`config.mk`:
```
export PLATFORM = ihp-sg13g2
export DESIGN_NAME = mul_seq_unit
export DESIGN_NICKNAME = d
export VERILOG_FILES = /design/src/rtl/mul_seq_unit_pkg.sv /design/src/rtl/mul_seq_unit.sv
export SDC_FILE = /design/constraint.sdc
export NUM_CORES = 1
export LEC_CHECK = 0
export ABC_CLOCK_PERIOD_IN_PS = 12270
export BUFFER_PORTS_ARGS = -buffer_cell sg13g2_buf_4
export CAP_MARGIN = 25
export CORE_MARGIN = 20
export CORE_UTILIZATION = 29
export DETAILED_ROUTE_END_ITERATION = 16
export PLACE_DENSITY = 0.44
export SYNTH_ARGS = -nofsm -noshare
export SYNTH_HDL_FRONTEND = slang
export SYNTH_SLANG_ARGS = --single-unit
```
`constraint.sdc`:
```
create_clock -name clk -period 12.27 [get_ports clk]
set_clock_uncertainty 0.2 [all_clocks]
set_input_delay 0.6135 -clock clk [delete_from_list [all_inputs] [get_ports clk]]
set_output_delay 0.6135 -clock clk [all_outputs]
set_load 0.02 [all_outputs]
```
`src/rtl/mul_seq_unit_pkg.sv`:
```
// Shared types for the iterative shift-add multiply unit.
package mul_pkg;

    localparam int unsigned MUL_WIDTH = 32;
    localparam int unsigned MUL_CNT_W = $clog2(MUL_WIDTH);

    typedef enum logic [1:0] {
        MUL   = 2'd0,
        MLA   = 2'd1,
        UMULL = 2'd2,
        SMULL = 2'd3
    } mul_op_t;

    typedef enum logic [2:0] {
        IDLE,
        LOAD,
        RUN,
        FIX,
        DONE
    } mul_state_t;

endpackage

```
`src/rtl/mul_seq_unit.sv`:
```
// Sequential shift-add multiplier for MUL/MLA/UMULL/SMULL, one partial product per cycle.
// Fixed latency: done pulses WIDTH+3 cycles after the accepted start.
module mul_seq_unit
    import mul_pkg::*;
#(
    parameter int unsigned WIDTH = MUL_WIDTH
) (
    input  logic             clk,
    input  logic             reset,
    input  logic             start,
    input  logic [1:0]       op,
    input  logic [WIDTH-1:0] a,
    input  logic [WIDTH-1:0] b,
    input  logic [WIDTH-1:0] acc,
    output logic             busy,
    output logic             done,
    output logic [WIDTH-1:0] result_lo,
    output logic [WIDTH-1:0] result_hi,
    output logic             flag_n,
    output logic             flag_z
);

    localparam int unsigned CNT_W = (WIDTH > 1) ? $clog2(WIDTH) : 1;
    localparam logic [2*WIDTH-1:0] PROD_ONE = {{(2*WIDTH-1){1'b0}}, 1'b1};

    mul_state_t         state_q;
    mul_op_t            op_q;
    logic               neg_q;
    logic [WIDTH-1:0]   mcand_q;
    logic [WIDTH-1:0]   mplier_q;
    logic [WIDTH-1:0]   acc_q;
    logic [2*WIDTH-1:0] prod_q;
    logic [CNT_W-1:0]   cnt_q;
    logic               busy_q;
    logic               done_q;
    logic [WIDTH-1:0]   result_lo_q;
    logic [WIDTH-1:0]   result_hi_q;
    logic               flag_n_q;
    logic               flag_z_q;

    logic [WIDTH-1:0]   abs_a_d;
    logic [WIDTH-1:0]   abs_b_d;
    logic [2*WIDTH-1:0] prod_step_d;
    logic [2*WIDTH-1:0] prod_signed_d;
    logic [WIDTH-1:0]   fix_lo_d;
    logic [WIDTH-1:0]   fix_hi_d;
    logic               fix_n_d;
    logic               fix_z_d;

    // Magnitudes for SMULL; the most negative value maps to itself, read as unsigned.
    always_comb begin
        abs_a_d = a[WIDTH-1] ? (~a + 1'b1) : a;
        abs_b_d = b[WIDTH-1] ? (~b + 1'b1) : b;
    end

    always_comb begin
        prod_step_d = prod_q;
        if (mplier_q[0]) begin
            prod_step_d = prod_q + ({{WIDTH{1'b0}}, mcand_q} << cnt_q);
        end
    end

    always_comb begin
        prod_signed_d = neg_q ? (~prod_q + PROD_ONE) : prod_q;
        fix_lo_d      = prod_signed_d[WIDTH-1:0];
        fix_hi_d      = prod_signed_d[2*WIDTH-1:WIDTH];
        fix_n_d       = 1'b0;
        fix_z_d       = 1'b0;
        if (op_q == MLA) begin
            fix_lo_d = prod_signed_d[WIDTH-1:0] + acc_q;
            fix_hi_d = '0;
        end else if (op_q == MUL) begin
            fix_hi_d = '0;
        end
        if ((op_q == MUL) || (op_q == MLA)) begin
            fix_n_d = fix_lo_d[WIDTH-1];
            fix_z_d = (fix_lo_d == '0);
        end else begin
            fix_n_d = fix_hi_d[WIDTH-1];
            fix_z_d = (fix_lo_d == '0) && (fix_hi_d == '0);
        end
    end

    always_ff @(posedge clk) begin
        if (reset) begin
            state_q     <= IDLE;
            op_q        <= MUL;
            neg_q       <= 1'b0;
            mcand_q     <= '0;
            mplier_q    <= '0;
            acc_q       <= '0;
            prod_q      <= '0;
            cnt_q       <= '0;
            busy_q      <= 1'b0;
            done_q      <= 1'b0;
            result_lo_q <= '0;
            result_hi_q <= '0;
            flag_n_q    <= 1'b0;
            flag_z_q    <= 1'b0;
        end else begin
            done_q <= 1'b0;
            unique case (state_q)
                IDLE: begin
                    if (start) begin
                        busy_q  <= 1'b1;
                        state_q <= LOAD;
                    end
                end
                LOAD: begin
                    op_q   <= mul_op_t'(op);
                    acc_q  <= acc;
                    prod_q <= '0;
                    cnt_q  <= '0;
                    if (mul_op_t'(op) == SMULL) begin
                        mcand_q  <= abs_a_d;
                        mplier_q <= abs_b_d;
                        neg_q    <= a[WIDTH-1] ^ b[WIDTH-1];
                    end else begin
                        mcand_q  <= a;
                        mplier_q <= b;
                        neg_q    <= 1'b0;
                    end
                    state_q <= RUN;
                end
                RUN: begin
                    prod_q   <= prod_step_d;
                    mplier_q <= mplier_q >> 1;
                    cnt_q    <= cnt_q + 1'b1;
                    if (cnt_q == CNT_W'(WIDTH - 1)) begin
                        state_q <= FIX;
                    end
                end
                // Results are registered on leaving FIX so they are valid during DONE.
                FIX: begin
                    result_lo_q <= fix_lo_d;
                    result_hi_q <= fix_hi_d;
                    flag_n_q    <= fix_n_d;
                    flag_z_q    <= fix_z_d;
                    done_q      <= 1'b1;
                    state_q     <= DONE;
                end
                DONE: begin
                    busy_q  <= 1'b0;
                    state_q <= IDLE;
                end
                default: begin
                    state_q <= IDLE;
                end
            endcase
        end
    end

    assign busy      = busy_q;
    assign done      = done_q;
    assign result_lo = result_lo_q;
    assign result_hi = result_hi_q;
    assign flag_n    = flag_n_q;
    assign flag_z    = flag_z_q;

endmodule

```
==> metrics, run 1 <==
status=finished clean; dpl ws=6.990 ns; WL Metal2=49.85 mm; Die ar.=0.1733 sq mm; top-count cell post-synth=nor2_1; wire per inst=~30 um; CTS tree=built; Syn Std Cell Area=0.04106 sq mm; FF-to-FF Start=prod_q[0]; fin crit period=5.157 ns; Cell Pwr Density=between 40 and 50 mW/mm^2; CP max FO=8; CTS Sinks=239; Slew Viols, Final=0; cts bufs inserted=39; post-synthesis sequential area ratio=~29%; worst vdd ir=0.001784 V; DR iter-0 viols=about 920; Slew headroom=66.19%; H-tree depth=3; Sum Neg Setup Slack=0 ns; routed wl Metal3=52.97 mm; P_leak=approximately 6 uW; Cell variety after synth=36; Commonest cells post-synth=436 x nor2_1, 354 x buf_1, 328 x nand2_1; worst reg2reg path depth=19; I/O pin count=169; synthesis-to-layout area growth=11.44%; RSZ-0062 raised after global routing=no; Hold Crit Depth=2; Yosys reg bits=approximately 240; Synth Warn #=1; Setup CP Type=register to register; Port Buf Inserts=around 170; Setup crit end kind=register; Die Height=416.3 um; RD Place Congestion=0.5105; max-fanout violation count=0; worst min-delay path startpoint=busy; fmax=0.1939 GHz; Metal4 wire length=3.104 mm; GRT overflow=0; cell taking the most area after synthesis=dfrbpq_1; top cell type's share of synthesized area=28.52%; worst setup margin=roughly 7.1 ns; worst path arrival time=around 5 ns; element type at the critical path start=register; top cells by area, synth=dfrbpq_1 29%, nor2_1 7.7%, xnor2_1 6.8%, buf_1 6.3%, a21oi_1 5.9%; clk slew on worst S/H paths=0.02 ns; postcts setup bufs=0; First-pass DRT Iterations=5; Worst-Skew Late Latency=0.28 ns; # hold bufs at CTS=0; std cell rows=98; first-pass GRT wire length=roughly 160 mm; Final period util=approximately 42%; Core Footprint=0.1392 sq mm; Top FF cell, synth=dfrbpq_1; register area=around 0.012 sq mm; Min-Delay Path Class=register to register; drt via density=6.281; Final Setup Violations=0; CTS root buffer=buf_16; FF-to-FF setup slack=roughly 7 ns; post-cts resize count=0; R2R Path End=flag_z; Die W=416.3 um; Vias=21,870; largest net degree at the start of global routing=9; Max-cap violations=0; Hold Vio Cnt, Final=0; n_diodes=0; # Taps=0; fraction of layout cells with a size suffix above 1=6.347%; final wirelength=105.9 mm; Worst Hold Path EP=busy; Filler cells=9,355; synthesized instance count=3,183; initial antenna violation count=1; HPWL Detailed=88.26 mm; Avg Inst Size Synth=12.90 sq um; Final #Nets=3,582; GRT Overall Usage=7.871%; number of global-route vias before repair=22,610; clk buf depth=3; post-route ant nets=0; Slew @ Worst Pin=0.8478 ns; Multi-input gate area=0.02556 sq mm; Req. time, crit path=between 10 and 15 ns; Initial Util=29.49%; detailed-route DRC error count=0
[critical path, cell delays in order (launching register included)]
cell and delay (ns):
dfrbpq_1 0.24, nor4_2 0.43, nand3_1 0.33, or4_1 0.32, or4_1 0.24, or4_1 0.21, or2_1 0.14, nand2_1 0.05
xor2_1 0.14, nor2_1 0.16, nor4_1 0.71, nand4_1 0.28, nor4_1 0.41, nand4_1 0.19, nor4_1 0.14, nand4_1 0.17
nor4_2 0.20, nand4_1 0.20, nor4_2 0.13, a21o_1 0.13
[cells in the final DEF (no fill, tap or decap)]
cell type	netlist	final
or2_1	44	44
mux2_1	66	66
or4_1	20	20
nor4_1	19	19
and2_1	65	65
nor3_1	114	114
dfrbpq_1	239	239
xor2_1	68	68
xnor2_1	191	191
nor3_2	2	2
nor2_2	1	1
and4_1	8	8
buf_16	0	41
nand4_1	44	44
or3_1	18	18
mux4_1	57	57
a21oi_1	266	266
o21ai_1	225	225
nand2b_1	62	62
inv_2	3	3
nand3b_1	18	18
nand2_1	328	328
a22oi_1	141	141
buf_4	23	168
buf_1	354	267
a21oi_2	1	1
tiehi	1	239
and3_1	25	25
a221oi_1	36	36
nor2b_1	48	48
a21o_1	51	51
nand3_1	74	74
nor4_2	5	5
nor2_1	436	436
inv_1	91	92
[flip-flops by register name (all words and copies together) (netlist names)]
name / flops
result_hi: 32
cnt_q: 5
acc_q: 32
mplier_q: 32
prod_q: 64
done: 1
neg_q: 1
result_lo: 32
flag_z: 1
mcand_q: 32
op_q: 2
busy: 1
flag_n: 1
state_q: 3
[where the power goes]
group	total [uW]	internal [uW]	switching [uW]
logic	234	98.3	135
clock network	755	487	262
registers	1100	1090	18.4
[logic make-up (layout without fill, tap and decap cells)]
kind of cell | Yosys count | after routing | share of synthesized area, %
xor+xnor | 259 | 259 | 9.156
flops | 239 | 239 | 28.52
other cells | 1 | 239 | 0.01768
buf+inv | 510 | 571 | 9.227
mux | 123 | 123 | 8.206
compound gates | 720 | 720 | 17.46
simple gates | 1331 | 1331 | 27.42
[worst max path at each step]
stage               slack [ns]  startpoint  endpoint  cells after the start
floorplan                 8.25   prod_q[7]    flag_z                     33
global route              6.64   prod_q[0]    flag_z                     19
global placement          7.08   prod_q[0]    flag_z                     19
detailed placement        6.99   prod_q[0]    flag_z                     19
CTS                       6.97   prod_q[0]    flag_z                     19
finish                    7.11   prod_q[0]    flag_z                     19
[final cells by class]
cell class / count / area share, %
Multi-Input combinational cell: 2433 / 55.85
Sequential cell: 239 / 25.59
Timing Repair Buffer: 435 / 9.563
Clock buffer: 41 / 4.064
Tie cell: 239 / 3.790
Inverter: 94 / 1.130
Clock inverter: 1 / 0.01189
[per-layer routing]
metal / global-route usage, % / up-vias / part of all wire (%)
Metal1: - / 11390 / -
Metal2: 17.12 / 10050 / 47
Metal3: 14.24 / 431 / 50
Metal4: 0.3644 / 5 / 2.9
Metal5: 0 / - / 0.012
[stage by stage]
stage	hold slack, ns	utilization, %	power [uW]	cells	instance area, sq um
finish	0.08911	32.87	2093	3482	45760
floorplan	0.07759	-	1275	3421	42790
CTS	0.09252	32.87	2107	3482	45760
global route	0.1147	32.87	2171	3482	45760
detailed placement	0.08525	31.53	1347	3440	43900
global placement	0.08116	31.53	1345	3440	43900
(Power assumes the default switching activity.)
==> run 2: changes to the inputs <==
- ABC_CLOCK_PERIOD_IN_PS: 12270 -> 5100
- clock period: 12.27 -> 5.1 ns (I/O delays scaled with it)
==> run 2 against run 1 <==
- clock-buffer cell count unchanged
- worst hold slack worse by 0.021 ns
- cell area up 3.3%
- critical path type unchanged
==> metrics, run 2 (synthesis gave the netlist of run 1 again) <==
status=finished clean; P_leak=5.949 uW; largest net degree at the start of global routing=9; std cell rows=98; Hold Vio Cnt, Final=0; clk slew on worst S/H paths=0.03 ns; RD Place Congestion=around 0.5; GRT Overall Usage=about 7.8%; HPWL Detailed=around 88 mm; Die W=between 400 and 500 um; Worst Hold Path EP=mcand_q[1]; postcts setup bufs=0; number of global-route vias before repair=23,070; max-fanout violation count=0; Hold Crit Depth=4; Slew Viols, Final=0; Final period util=around nine tenths; FF-to-FF setup slack=0.54 ns; R2R Path End=prod_q[62]; worst path arrival time=approximately 4.5 ns; Worst-Skew Late Latency=0.29 ns; first-pass GRT wire length=159.6 mm; dpl cells=~3,500; Min-Delay Path Class=input pin to register; Cell Pwr Density=107.1 mW/mm^2; Max-cap violations=0; worst vdd ir=approximately 0.0018 V; fmax=0.2195 GHz; element type at the critical path start=register; detailed-route DRC error count=0; max FFs per register=64; non-filler cells, final=3,582; # Taps=0; Setup CP Type=register to register; commonest non-fill, non-tap cell in the layout=nor2_1; I/O pin count=169; Setup crit end kind=register; CP max FO=8; Die ar.=0.1733 sq mm; final wirelength=105.3 mm; synthesis-to-layout area growth=15.13%; Core Footprint=0.1392 sq mm; clk buf depth=3; CTS root buffer=buf_16; First-pass DRT Iterations=6; Final Setup Violations=0; drt via density=6.232; n_diodes=0; largest register by flop count=prod_q; CTS Sinks=approximately 240; Multi-input gate area=0.02556 sq mm; Sum Neg Setup Slack=0 ns; post-route ant nets=0; register area=0.01171 sq mm; Filler cells=~9,300; worst min-delay path startpoint=a[1]; # hold bufs at CTS=86; RSZ-0062 raised after global routing=no; Vias=around 22,000; Req. time, crit path=5.05 ns; GRT overflow=0; FF-to-FF Start=cnt_q[0]; commonest cells after routing, fill and taps aside=436 x nor2_1, 328 x nand2_1, 280 x buf_1, 266 x a21oi_1; worst reg2reg path depth=22; post-cts resize count=0; DR iter-0 viols=1,120; Die Height=416.3 um; CTS tree=built; initial antenna violation count=0; Port Buf Inserts=168; wire per inst=around 30 um; fin crit period=~4.6 ns; Slew headroom=68.47%; cts bufs inserted=39; H-tree depth=3; Slew @ Worst Pin=0.7905 ns; Initial Util=29.49%; Final #Nets=3,682; fraction of layout cells with a size suffix above 1=6.170%
## run 2: power by group
part           internal (uW)  switching (uW)
clock network           1170             626
registers               2610            45.6
logic                    273             328
## run 2: final cells by class
cell class              count  share of cell area, %
multi-input cells        2433                  54.06
clock inverters             1                0.01151
inverters                  94                  1.094
clock buffers              41                  3.934
tie cells                 239                  3.669
repair buffers            535                  12.46
flip-flops and latches    239                  24.77
## run 2: worst max-delay path by stage
stage                   start    endpoint  slack (ns)  cells after the start
floorplan           prod_q[7]      flag_z        1.08                     33
global placement    prod_q[7]      flag_z        0.61                     21
detailed placement  prod_q[4]      flag_z        0.57                     20
CTS                 prod_q[4]      flag_z        0.57                     20
global route        prod_q[0]      flag_z        0.08                     22
finish               cnt_q[0]  prod_q[62]        0.54                     22
## run 2: metal layers
layer | wire length, um | GRT usage, % | up-vias
Metal4 | 3505 | 0.3741 | 14
Metal5 | 116 | 0 | -
Metal1 | - | - | 11600
Metal3 | 51210 | 13.76 | 453
Metal2 | 50450 | 17.33 | 10260
## run 2: worst max-delay path, stage by stage (launching register included)
cell and delay, ns:
dfrbpq_1 0.31, buf_1 0.34, mux4_1 0.33, nand2_1 0.05
nand4_1 0.41, nor2_1 0.18, o21ai_1 0.10, a21o_1 0.13
a221oi_1 0.20, o21ai_1 0.14, a21o_1 0.20, a221oi_1 0.42
nand3_1 0.16, nand4_1 0.15, o21ai_1 0.13, a21oi_1 0.12
o21ai_1 0.08, o21ai_1 0.14, a21oi_1 0.06, a221oi_1 0.15
xnor2_1 0.15, mux2_1 0.19, a21oi_1 0.07
## run 2: through the flow
stage	power, uW	util (%)	hold WS (ns)	area (sq um)	setup WS [ns]
after floorplan	3066	-	0.07759	42790	1.078
after global routing	5251	33.96	0.005053	47280	0.08023
after CTS	5103	33.94	0.0002993	47260	0.5656
after global placement	3234	31.60	0.08334	43990	0.6061
after detailed placement	3240	31.60	0.08058	43990	0.5671
final	5062	33.96	0.06777	47280	0.5446
